--- config.mk ---
export PLATFORM = ihp-sg13g2
export DESIGN_NAME = piso_serializer_flat
export DESIGN_NICKNAME = d
export VERILOG_FILES = /design/src/rtl/piso_serializer_if.sv /design/src/rtl/piso_serializer.sv /design/src/flat_wrapper.sv
export SDC_FILE = /design/constraint.sdc
export NUM_CORES = 1
export LEC_CHECK = 0
export BUFFER_PORTS_ARGS = -buffer_cell sg13g2_buf_2
export CORE_MARGIN = 20
export CORE_UTILIZATION = 56
export CTS_BUF_LIST = sg13g2_buf_4 sg13g2_buf_8 sg13g2_buf_16
export DETAILED_ROUTE_END_ITERATION = 16
export PLACE_DENSITY = 0.8
export SLEW_MARGIN = 20
export SYNTH_ARGS = -nofsm -noshare
export SYNTH_HDL_FRONTEND = slang
export SYNTH_SLANG_ARGS = --single-unit
--- constraint.sdc ---
create_clock -name clk -period 1 [get_ports clk]
set_input_delay 0.05 -clock clk [delete_from_list [all_inputs] [get_ports clk]]
set_output_delay 0.05 -clock clk [all_outputs]
set_load 0.005 [all_outputs]
--- src/rtl/piso_serializer_if.sv ---
// piso_serializer_if
// Bundles the word-load handshake, the bit-rate enable and the serial-side
// outputs of the PISO serializer.
//   master : producer/consumer side (drives tick, load_valid, load_data)
//   slave  : serializer side (drives load_ready, ser_out, ser_valid,
//            frame_start, busy)
interface piso_serializer_if #(
  parameter int WIDTH = 8
);
  logic             tick;
  logic             load_valid;
  logic             load_ready;
  logic [WIDTH-1:0] load_data;
  logic             ser_out;
  logic             ser_valid;
  logic             frame_start;
  logic             busy;

  modport master (
    output tick, load_valid, load_data,
    input  load_ready, ser_out, ser_valid, frame_start, busy
  );

  modport slave (
    input  tick, load_valid, load_data,
    output load_ready, ser_out, ser_valid, frame_start, busy
  );
endinterface

--- src/rtl/piso_serializer.sv ---
// piso_serializer
// Parallel-in, serial-out shifter with a one-entry holding buffer. A word is
// accepted on load_valid && load_ready and is shifted out one bit per tick.
// A buffered word starts on the tick that retires the last bit of the
// current frame, so back-to-back frames leave no gap bit.
// Ports:
//   clk    : system clock, rising edge
//   rst_n  : asynchronous active-low reset
//   bus    : piso_serializer_if.slave (tick, load handshake, serial outputs)
//
// state | meaning
// ------+--------------------------------------------------------------
// IDLE  | no frame on the line; waits for a tick with the buffer full
// SHIFT | a frame is being presented; cnt_q = bits still to present
module piso_serializer #(
  parameter int WIDTH     = 8,
  parameter bit MSB_FIRST = 1'b1
) (
  input  logic              clk,
  input  logic              rst_n,
  piso_serializer_if.slave  bus
);

  localparam int             CW       = (WIDTH > 2) ? $clog2(WIDTH) : 1;
  localparam logic [CW-1:0]  CNT_LAST = CW'(WIDTH - 1);

  typedef enum logic {
    IDLE  = 1'b0,
    SHIFT = 1'b1
  } state_t;

  state_t           state_q, state_d;
  logic [WIDTH-1:0] shreg_q, shreg_d;
  logic [WIDTH-1:0] buf_q, buf_d;
  logic             buf_full_q, buf_full_d;
  logic [CW-1:0]    cnt_q, cnt_d;
  logic             ser_out_q, ser_out_d;
  logic             ser_valid_q, ser_valid_d;
  logic             frame_start_q, frame_start_d;

  logic             start_frame;
  logic             first_bit;
  logic             next_bit;
  logic [WIDTH-1:0] shreg_shifted;

  // ser_out always mirrors the head of shreg_q; shifting moves the next
  // bit into the head position while ser_out takes it on the same edge.
  generate
    if (MSB_FIRST) begin : g_msb
      assign first_bit     = buf_q[WIDTH-1];
      assign next_bit      = shreg_q[WIDTH-2];
      assign shreg_shifted = {shreg_q[WIDTH-2:0], 1'b0};
    end else begin : g_lsb
      assign first_bit     = buf_q[0];
      assign next_bit      = shreg_q[1];
      assign shreg_shifted = {1'b0, shreg_q[WIDTH-1:1]};
    end
  endgenerate

  always_comb begin
    state_d       = state_q;
    shreg_d       = shreg_q;
    buf_d         = buf_q;
    buf_full_d    = buf_full_q;
    cnt_d         = cnt_q;
    ser_out_d     = ser_out_q;
    ser_valid_d   = ser_valid_q;
    frame_start_d = frame_start_q;
    start_frame   = 1'b0;

    if (bus.tick) begin
      unique case (state_q)
        IDLE: begin
          if (buf_full_q) start_frame = 1'b1;
        end
        SHIFT: begin
          if (cnt_q != '0) begin
            shreg_d       = shreg_shifted;
            ser_out_d     = next_bit;
            cnt_d         = cnt_q - CW'(1);
            frame_start_d = 1'b0;
          end else if (buf_full_q) begin
            start_frame = 1'b1;
          end else begin
            // ser_out deliberately keeps the last bit
            ser_valid_d   = 1'b0;
            frame_start_d = 1'b0;
            state_d       = IDLE;
          end
        end
        default: state_d = IDLE;
      endcase
    end

    if (start_frame) begin
      shreg_d       = buf_q;
      buf_full_d    = 1'b0;
      ser_out_d     = first_bit;
      ser_valid_d   = 1'b1;
      frame_start_d = 1'b1;
      cnt_d         = CNT_LAST;
      state_d       = SHIFT;
    end

    // Accept only into an empty buffer; start_frame needs a full one, so
    // the two never collide and a new word cannot start on its accept edge.
    if (bus.load_valid && !buf_full_q) begin
      buf_d      = bus.load_data;
      buf_full_d = 1'b1;
    end
  end

  always_ff @(posedge clk or negedge rst_n) begin
    if (!rst_n) begin
      state_q       <= IDLE;
      shreg_q       <= '0;
      buf_q         <= '0;
      buf_full_q    <= 1'b0;
      cnt_q         <= '0;
      ser_out_q     <= 1'b0;
      ser_valid_q   <= 1'b0;
      frame_start_q <= 1'b0;
    end else begin
      state_q       <= state_d;
      shreg_q       <= shreg_d;
      buf_q         <= buf_d;
      buf_full_q    <= buf_full_d;
      cnt_q         <= cnt_d;
      ser_out_q     <= ser_out_d;
      ser_valid_q   <= ser_valid_d;
      frame_start_q <= frame_start_d;
    end
  end

  assign bus.load_ready  = !buf_full_q;
  assign bus.ser_out     = ser_out_q;
  assign bus.ser_valid   = ser_valid_q;
  assign bus.frame_start = frame_start_q;
  assign bus.busy        = (state_q == SHIFT) || buf_full_q;

endmodule

--- src/flat_wrapper.sv ---
// flat-port wrapper written by rule: the top's interface ports become plain ports
module piso_serializer_flat 
#(
  parameter int WIDTH     = 8,
  parameter bit MSB_FIRST = 1'b1
)
  (clk, rst_n, bus_tick, bus_load_valid, bus_load_data, bus_load_ready, bus_ser_out, bus_ser_valid, bus_frame_start, bus_busy);
  piso_serializer_if #(.WIDTH(WIDTH)) bus_i ();
  input  logic clk;
  input  logic rst_n;
  input wire logic [$bits(bus_i.tick)-1:0] bus_tick;
  input wire logic [$bits(bus_i.load_valid)-1:0] bus_load_valid;
  input wire logic [$bits(bus_i.load_data)-1:0] bus_load_data;
  output wire logic [$bits(bus_i.load_ready)-1:0] bus_load_ready;
  output wire logic [$bits(bus_i.ser_out)-1:0] bus_ser_out;
  output wire logic [$bits(bus_i.ser_valid)-1:0] bus_ser_valid;
  output wire logic [$bits(bus_i.frame_start)-1:0] bus_frame_start;
  output wire logic [$bits(bus_i.busy)-1:0] bus_busy;
  assign bus_i.tick = bus_tick;
  assign bus_i.load_valid = bus_load_valid;
  assign bus_i.load_data = bus_load_data;
  assign bus_load_ready = bus_i.load_ready;
  assign bus_ser_out = bus_i.ser_out;
  assign bus_ser_valid = bus_i.ser_valid;
  assign bus_frame_start = bus_i.frame_start;
  assign bus_busy = bus_i.busy;
  piso_serializer #(.WIDTH(WIDTH), .MSB_FIRST(MSB_FIRST)) u_core (.clk(clk), .rst_n(rst_n), .bus(bus_i));
endmodule
==> results of run 1 <==
==> through the flow <==
stage               cells  setup TNS (ns)  hold WS (ns)
floorplan             125               0        0.1470
global placement      151               0        0.2394
detailed placement    151               0        0.2393
CTS                   157               0       0.04024
global route          160        -0.06742       0.03576
finish                160               0       0.04090
==> layout make-up <==
class                   instances  share of cell area
repair buffers                 37              0.1299
inverters                       7             0.01524
clock inverters                 1            0.002177
flip-flops and latches         23              0.4514
multi-input cells              87              0.3723
clock buffers                   5             0.02903
==> power breakdown <==
group	total (mW)	switching (mW)	internal, mW
clock network	0.394	0.207	0.188
logic	0.914	0.476	0.439
registers	2.02	0.221	1.80
total	3.33	0.904	2.43
==> cells in the mapped netlist <==
master and n:
dfrbpq_1 23, o21ai_1 17, nor2_1 14, nor4_1 12, nand2_1 11, mux2_1 10
a21oi_1 8, inv_1 7, a22oi_1 3, buf_2 3, buf_8 3, nand3_1 2
nor2b_1 2, a221oi_1 1, and2_1 1, buf_16 1, buf_4 1, nand2b_2 1
nor2_2 1, nor3_1 1, nor3_2 1, or2_1 1, or4_1 1
==> routing by layer <==
metal	track usage	wire, um
Metal5	0	0
Metal3	0.08716	1755
Metal4	0	108
Metal2	0.1427	2204
==> state kept, by name, indices dropped and copies added (netlist names) <==
| name | count |
|---|---|
| u_core.buf_q | 8 |
| u_core.shreg_q | 7 |
| u_core.cnt_q | 3 |
| u_core.buf_full_q | 1 |
| u_core.bus.frame_start | 1 |
| u_core.bus.ser_out | 1 |
| u_core.bus.ser_valid | 1 |
| u_core.state_q | 1 |
==> worst min path at each step <==
stage                                 from                       endpoint  slack, ns
final                     bus_load_data[6]    u_core.buf_q[6]$_DFFE_PN0P_       0.04
after floorplan                      rst_n  u_core.buf_full_q$_DFFE_PN0P_       0.15
after global placement    bus_load_data[3]    u_core.buf_q[3]$_DFFE_PN0P_       0.24
after global routing      bus_load_data[7]    u_core.buf_q[7]$_DFFE_PN0P_       0.04
after detailed placement  bus_load_data[6]    u_core.buf_q[6]$_DFFE_PN0P_       0.24
after CTS                 bus_load_data[6]    u_core.buf_q[6]$_DFFE_PN0P_       0.04
==> timing repair <==
action	CTS	global route
hold endpoints to repair	0	0
resized for setup	0	9
setup endpoints to repair	0	7
setup buffers	0	3
==> cell families (layout without fill, tap and decap cells) <==
group,Yosys count,in the layout,share of synthesized area
flip-flops,23,23,0.5099
AO/OA/AOI/OAI,29,29,0.1239
AND/OR/NAND/NOR,48,48,0.1954
multiplexers,10,10,0.08211
buffers and inverters,15,50,0.08867
==> results.cfg, run 1 <==
[outcome]
status = finished, final reports clean

[global_route]
grt.total_usage = 0.05571
antenna_found_initial = 0
grt_pass1_vias = 1062
grt_pass1_wl_um = 6393
grt_overflow = 0
grt_max_degree = 9

[clock_network]
htreeDepth = 2
insertion_delay_ns = 0.20
hold_buffers = 0
cts_tree = done
cts-buffers-inserted = 5
cts_buffer_depth = 2
clock_sinks = 23
clkTransAtPathRegs_ns = 0.05
root_buffer = buf_4

[power]
powerDensity_nw_per_um2 = 1333
ir_worst_vdd_uv = 9906
power_mw = 3.333
p_leak_nw = 80.16

[sta]
setup-violations-final = 0
setup_ws_ns = 0.03015
rsz0062_at_grt = true
min_period_ns = 0.9699
hold_violations = 0
finClkSkew_ns = 0.003907
drv_fanout = 0
fin_crit_sh = 0.9699
slew_violations = 0
max_freq_ghz = 1.031
relSlewSlack = 0.8950
tightestPinTransition_ns = 0.2632

[logic_synthesis]
seq_area_frac_synth = 0.5099
syn_area_per_cell_sq_um = 17.68
yosysWarnings = 1
synth_area_leaders = dfrbpq_1, mux2_1, o21ai_1
synth_area_sq_um = 2210
netlist.area_leader.share = 0.5099
synth_seq_cells = 23
yosys.area.top_type = dfrbpq_1
syn-instance-count = 125
synth_cell_types = 23
synth.net_count = 137

[setup_path]
slowest_stage = nor4_1
crit_fanout = 8
critical-path-max-stage-delay_ns = 0.25
reg2reg_depth = 6
r2r_start = u_core.cnt_q[2]$_DFFE_PN0P_
r2r_slack_ns = 0.03
critical_path_class = flop to flop
crit_top_cell = o21ai_1
cp.required_ns = 1.08
cp-end-kind = flop
crit_buf_inv = 2
crit_path_start = u_core.cnt_q[2]$_DFFE_PN0P_
crit_chain = buf_2 > buf_1 > nor4_1 > nor4_2 > o21ai_1 > o21ai_1
r2r-end = u_core.shreg_q[5]$_DFFE_PN0P_
critPathCapture = u_core.shreg_q[5]$_DFFE_PN0P_
cp_data_arrival_time_ns = 1.05
crit_family = simple AND/OR/NAND/NOR gates
start_kind = flop
cp.depth = 6

[route]
drc = 0
wl_per_cell_um = 25.43
dr.first_iter.drc_count = 54
postRouteAntennaNets = 0
drt-vias-per-instance = 6.381
vias = 1021
routed_wl_um = 4069
drtPass1Iterations = 4

[floorplanning]
num_rows = 15
die_y_um = 102.8
die-area_sq_um = 10570
taps = 0
initial_utilization = 0.6246
fp.coreArea_sq_um = 3538
io_pins = 17
fp.dieW_um = 102.8

[placed_design]
dpl.hpwl_um = 2878
dp_worst_setup_slack_ns = 0.04504
io_buffer_count = 16
globalplace.congestion = 0.4739
place_area_sq_um = 2341

[finish]
fill_cells = 161
layout-drive-gt1-share = 0.2188
fin_nets = 173
areaGrowthSynthToFinish_pct = 13.14
layout_common_cells = dfrbpq_1, buf_2, o21ai_1
layout_commonest_cell = dfrbpq_1
multi_input_area_sq_um = 930.8
n_antenna_cell = 0
design_area_sq_um = 2500
ff_latch_area_sq_um = 1129
final_util = 0.7067

[min_path]
min_path_type = input pin to flop
hold_depth = 2

[run]
drv_cap = 0
No activity file was read; power rests on OpenSTA's default activity.
==> run 2, diff against run 1 <==
CORE_UTILIZATION = 40   (was 56)
PLACE_DENSITY = default   (was 0.8)
==> results.cfg, run 2 (synthesis gave the netlist of run 1 again) <==
[sta]
fin_crit_sh = 0.9539
slew_violations = 0
max_freq_ghz = 1.048
finClkSkew_ns = 0.006536
drv_fanout = 0
setup_ws_ns = 0.04613
hold_violations = 0
relSlewSlack = 0.9060
min_period_ns = 0.9539
tightestPinTransition_ns = 0.2356
setup-violations-final = 0

[route]
vias = 1019
dr.first_iter.drc_count = 88
drtPass1Iterations = 4
wl_metal2_um = 2082
drc = 0
drt-vias-per-instance = 6.176
wl_per_cell_um = 24.49
routed_wl_um = 4041
wl_metal4_um = 59
wl_metal3_um = 1899
postRouteAntennaNets = 0

[global_route]
grt_pass1_wl_um = 6307
grt_pass1_vias = 1023
grt_max_degree = 9
grt_overflow = 0
antenna_found_initial = 0
grt.total_usage = 0.04537

[finish]
fin_nets = 178
layout_commonest_cell = buf_2
design_area_sq_um = 2513
fin_cells = 165
largest_reg_flops = 8
n_antenna_cell = 0
layout_common_cells = buf_2, dfrbpq_1, o21ai_1, buf_1, nor2_1
layout-drive-gt1-share = 0.2242
top_regs = u_core.buf_q x8, u_core.shreg_q x7, u_core.cnt_q x3
final_util = 0.4996
regMostFlops = u_core.buf_q
areaGrowthSynthToFinish_pct = 13.71

[floorplanning]
initial_utilization = 0.4394
num_rows = 18
io_pins = 17
fp.coreArea_sq_um = 5030
die_y_um = 114.3
die-area_sq_um = 13070
fp.dieW_um = 114.3
taps = 0

[setup_path]
cp_data_arrival_time_ns = 1.01
reg2reg_depth = 6
crit_fanout = 7
start_kind = flop
critical_path_class = flop to flop
r2r_slack_ns = 0.05
r2r_start = u_core.state_q$_DFFE_PN0P_
cp-end-kind = flop
cp.required_ns = 1.06
r2r-end = u_core.bus.ser_out$_DFFE_PN0P_

[run]
drv_cap = 0

[power]
ir_worst_vdd_uv = 11270
p_leak_nw = 164.5
power_mw = 3.323
powerDensity_nw_per_um2 = 1323

[placed_design]
dp_cells = 153
dpl.hpwl_um = 3047
place_area_sq_um = 2373
globalplace.congestion = 0.4875
dp_worst_setup_slack_ns = 0.01173
io_buffer_count = 16

[outcome]
status = finished, final reports clean

[clock_network]
root_buffer = buf_4
insertion_delay_ns = 0.19
clkTransAtPathRegs_ns = 0.05
cts_tree = done
cts_buffer_depth = 2
htreeDepth = 2
cts-buffers-inserted = 5
clock_sinks = 23
hold_buffers = 0

[min_path]
min_from = bus_load_data[4]
whs_endpoint = u_core.buf_q[4]$_DFFE_PN0P_
hold_depth = 2
min_path_type = input pin to flop
-- run 2: cell types whose count changed in the layout (fill, tap and decap cells not counted), sizes merged --
cell  before  now
buf       42   47
-- run 2: power breakdown --
part / internal [mW] / switching, mW
logic: 0.452 / 0.447
clock network: 0.187 / 0.189
registers: 1.81 / 0.234
total: 2.45 / 0.870
-- run 2: what timing repair did --
item,4_1_cts,5_1_grt
setup buffers,0,6
resized for setup,0,6
pin swaps,1,1
setup endpoints to repair,1,8
hold endpoints to repair,0,0
-- run 2: how the worst max path moves through the flow --
stage,from,to,slack (ns),cells after the start
after floorplan,u_core.cnt_q[2]$_DFFE_PN0P_,u_core.shreg_q[0]$_DFFE_PN0P_,0.20,6
after global placement,u_core.state_q$_DFFE_PN0P_,u_core.shreg_q[5]$_DFFE_PN0P_,0.09,5
after detailed placement,u_core.state_q$_DFFE_PN0P_,u_core.shreg_q[6]$_DFFE_PN0P_,0.01,4
after CTS,u_core.state_q$_DFFE_PN0P_,u_core.shreg_q[6]$_DFFE_PN0P_,0.008,4
after global routing,u_core.state_q$_DFFE_PN0P_,u_core.bus.ser_out$_DFFE_PN0P_,-0.01,6
final,u_core.state_q$_DFFE_PN0P_,u_core.bus.ser_out$_DFFE_PN0P_,0.05,6
-- run 2: cell type report --
cell class	instances	area (sq um)
clock buffer	5	72.58
clock inverter	1	5.443
fill	321	2517
inverter	7	38.10
multi-input combinational	87	887.2
sequential	23	1134
timing repair buffer	42	375.6
-- run 2: layer usage --
metal / track usage / up-vias / share of wire
Metal5: 0 / - / 0
Metal4: 0 / 0 / 0.015
Metal3: 0.08035 / 14 / 0.47
Metal2: 0.1036 / 461 / 0.52
Metal1: - / 544 / -
-- run 2: worst max-delay path: stages (launching register included) --
cell and delay [ns]:
dfrbpq_2 0.21, buf_8 0.09, buf_1 0.11, nor2_1 0.06, nor4_1 0.19, o21ai_1 0.09
o21ai_1 0.08
-- run 2: through the flow --
| stage | setup TNS (ns) | hold slack (ns) |
|---|---|---|
| floorplan | 0 | 0.1470 |
| global placement | 0 | 0.2400 |
| detailed placement | 0 | 0.2402 |
| CTS | 0 | 0.04099 |
| global route | -0.01209 | 0.03703 |
| finish | 0 | 0.04376 |
==> run 3, diff against run 2 <==
MAX_ROUTING_LAYER = Metal4   (was default)
==> results.cfg, run 3 (synthesis gave the netlist of run 1 again) <==
[outcome]
status = finished, final reports clean

[clock_network]
cts-buffers-inserted = 5
htreeDepth = 2
root_buffer = buf_4
cts_buffer_depth = 2
hold_buffers = 0
cts_tree = done
clock_sinks = 23
insertion_delay_ns = 0.19
clkTransAtPathRegs_ns = 0.05

[setup_path]
cp_data_arrival_time_ns = 1.01
cp-end-kind = flop
cp.required_ns = 1.06
crit_fanout = 7
critical_path_class = flop to flop
reg2reg_depth = 6
start_kind = flop

[floorplanning]
die-area_sq_um = 13070
num_rows = 18
initial_utilization = 0.4394
fp.dieW_um = 114.3
taps = 0
io_pins = 17
die_y_um = 114.3
fp.coreArea_sq_um = 5030

[power]
p_leak_nw = 164.5
power_mw = 3.324
ir_worst_vdd_uv = 11280
powerDensity_nw_per_um2 = 1324

[route]
wl_metal4_um = 60
drc = 0
dr.first_iter.drc_count = 76
vias = 1032
postRouteAntennaNets = 0
wl_per_cell_um = 24.41
drt-vias-per-instance = 6.255
wl_metal3_um = 1887
drtPass1Iterations = 4
routed_wl_um = 4028
wl_metal2_um = 2079

[finish]
top_regs = u_core.buf_q x8, u_core.shreg_q x7, u_core.cnt_q x3
ff_latch_area_sq_um = 1132
fin_nets = 178
multi_input_area_sq_um = 887.2
regMostFlops = u_core.buf_q
n_antenna_cell = 0
layout_common_cells = buf_2, dfrbpq_1, o21ai_1, buf_1, nor2_1
fill_cells = 322
layout_commonest_cell = buf_2
layout-drive-gt1-share = 0.2182
areaGrowthSynthToFinish_pct = 13.63
largest_reg_flops = 8

[sta]
setup-violations-final = 0
finClkSkew_ns = 0.006200
tightestPinTransition_ns = 0.2377
hold_violations = 0
fin_crit_sh = 0.9515
drv_fanout = 0
max_freq_ghz = 1.051
slew_violations = 0
relSlewSlack = 0.9052
min_period_ns = 0.9515
setup_ws_ns = 0.04846

[global_route]
grt.total_usage = 0.06363
grt_overflow = 0
antenna_found_initial = 0
grt_pass1_wl_um = 6343
grt_pass1_vias = 1025
grt_max_degree = 9

[placed_design]
globalplace.congestion = 0.5998
dp_worst_setup_slack_ns = 0.01173
io_buffer_count = 16
dpl.hpwl_um = 3047

[run]
drv_cap = 0

[min_path]
min_path_type = input pin to flop
hold_depth = 2
==> run 3: changes by cell type in the layout (fill, tap and decap cells not counted) <==
cell / delta
dfrbpq_1: +1
dfrbpq_2: -1
==> run 3: final timing paths <==
kind / startpoint / end / slack (ns)
worst max-delay path: u_core.state_q$_DFFE_PN0P_ / u_core.bus.ser_out$_DFFE_PN0P_ / 0.05
worst min-delay path: bus_load_data[4] / u_core.buf_q[4]$_DFFE_PN0P_ / 0.04
worst max register to register: u_core.state_q$_DFFE_PN0P_ / u_core.bus.ser_out$_DFFE_PN0P_ / 0.05
worst min register to register: u_core.bus.ser_out$_DFFE_PN0P_ / u_core.bus.ser_out$_DFFE_PN0P_ / 0.29
min in group asynchronous: rst_n / u_core.shreg_q[4]$_DFFE_PN0P_ / 0.26
max in group asynchronous: rst_n / u_core.shreg_q[6]$_DFFE_PN0P_ / 0.68
==> run 3: area by class of cell <==
cell class | instances | area share
Clock inverter | 1 | 0.002168
Sequential cell | 23 | 0.4509
Multi-Input combinational cell | 87 | 0.3533
Clock buffer | 5 | 0.02890
Timing Repair Buffer | 42 | 0.1496
Inverter | 7 | 0.01517
==> run 3: power by group <==
part           internal [mW]  total [mW]  switching, mW
Sequential              1.81        2.04          0.235
Combinational          0.452       0.896          0.444
Clock                  0.187       0.383          0.196
==> run 3: per-layer routing <==
metal / track usage / up-vias / share of wire
Metal1: - / 541 / -
Metal4: 0 / 0 / 0.015
Metal5: - / - / 0
Metal2: 0.1066 / 463 / 0.52
Metal3: 0.07922 / 28 / 0.47
==> run 3: critical path: stages, from the launching register on <==
cell	delay, ns
dfrbpq_2	0.21
buf_8	0.09
buf_1	0.10
nor2_1	0.05
nor4_1	0.19
o21ai_1	0.09
o21ai_1	0.08
==> run 3: repair_timing <==
item | CTS | global route
cloned | 0 | 0
endpoints found under the setup margin | 1 | 8
setup buffers | 0 | 6
gates resized for setup | 0 | 5
pin swaps | 1 | 1
==> run 3: through the flow <==
stage | hold WS [ns] | setup TNS, ns | cell area [sq um] | cells | util
2_1_floorplan | 0.1470 | 0 | 2210 | 125 | -
3_3_place_gp | 0.2400 | 0 | 2373 | 153 | 0.4719
3_5_place_dp | 0.2402 | 0 | 2373 | 153 | 0.4719
4_1_cts | 0.04099 | 0 | 2451 | 159 | 0.4874
5_1_grt | 0.03453 | -0.01641 | 2511 | 165 | 0.4993
6_report | 0.04234 | 0 | 2511 | 165 | 0.4993
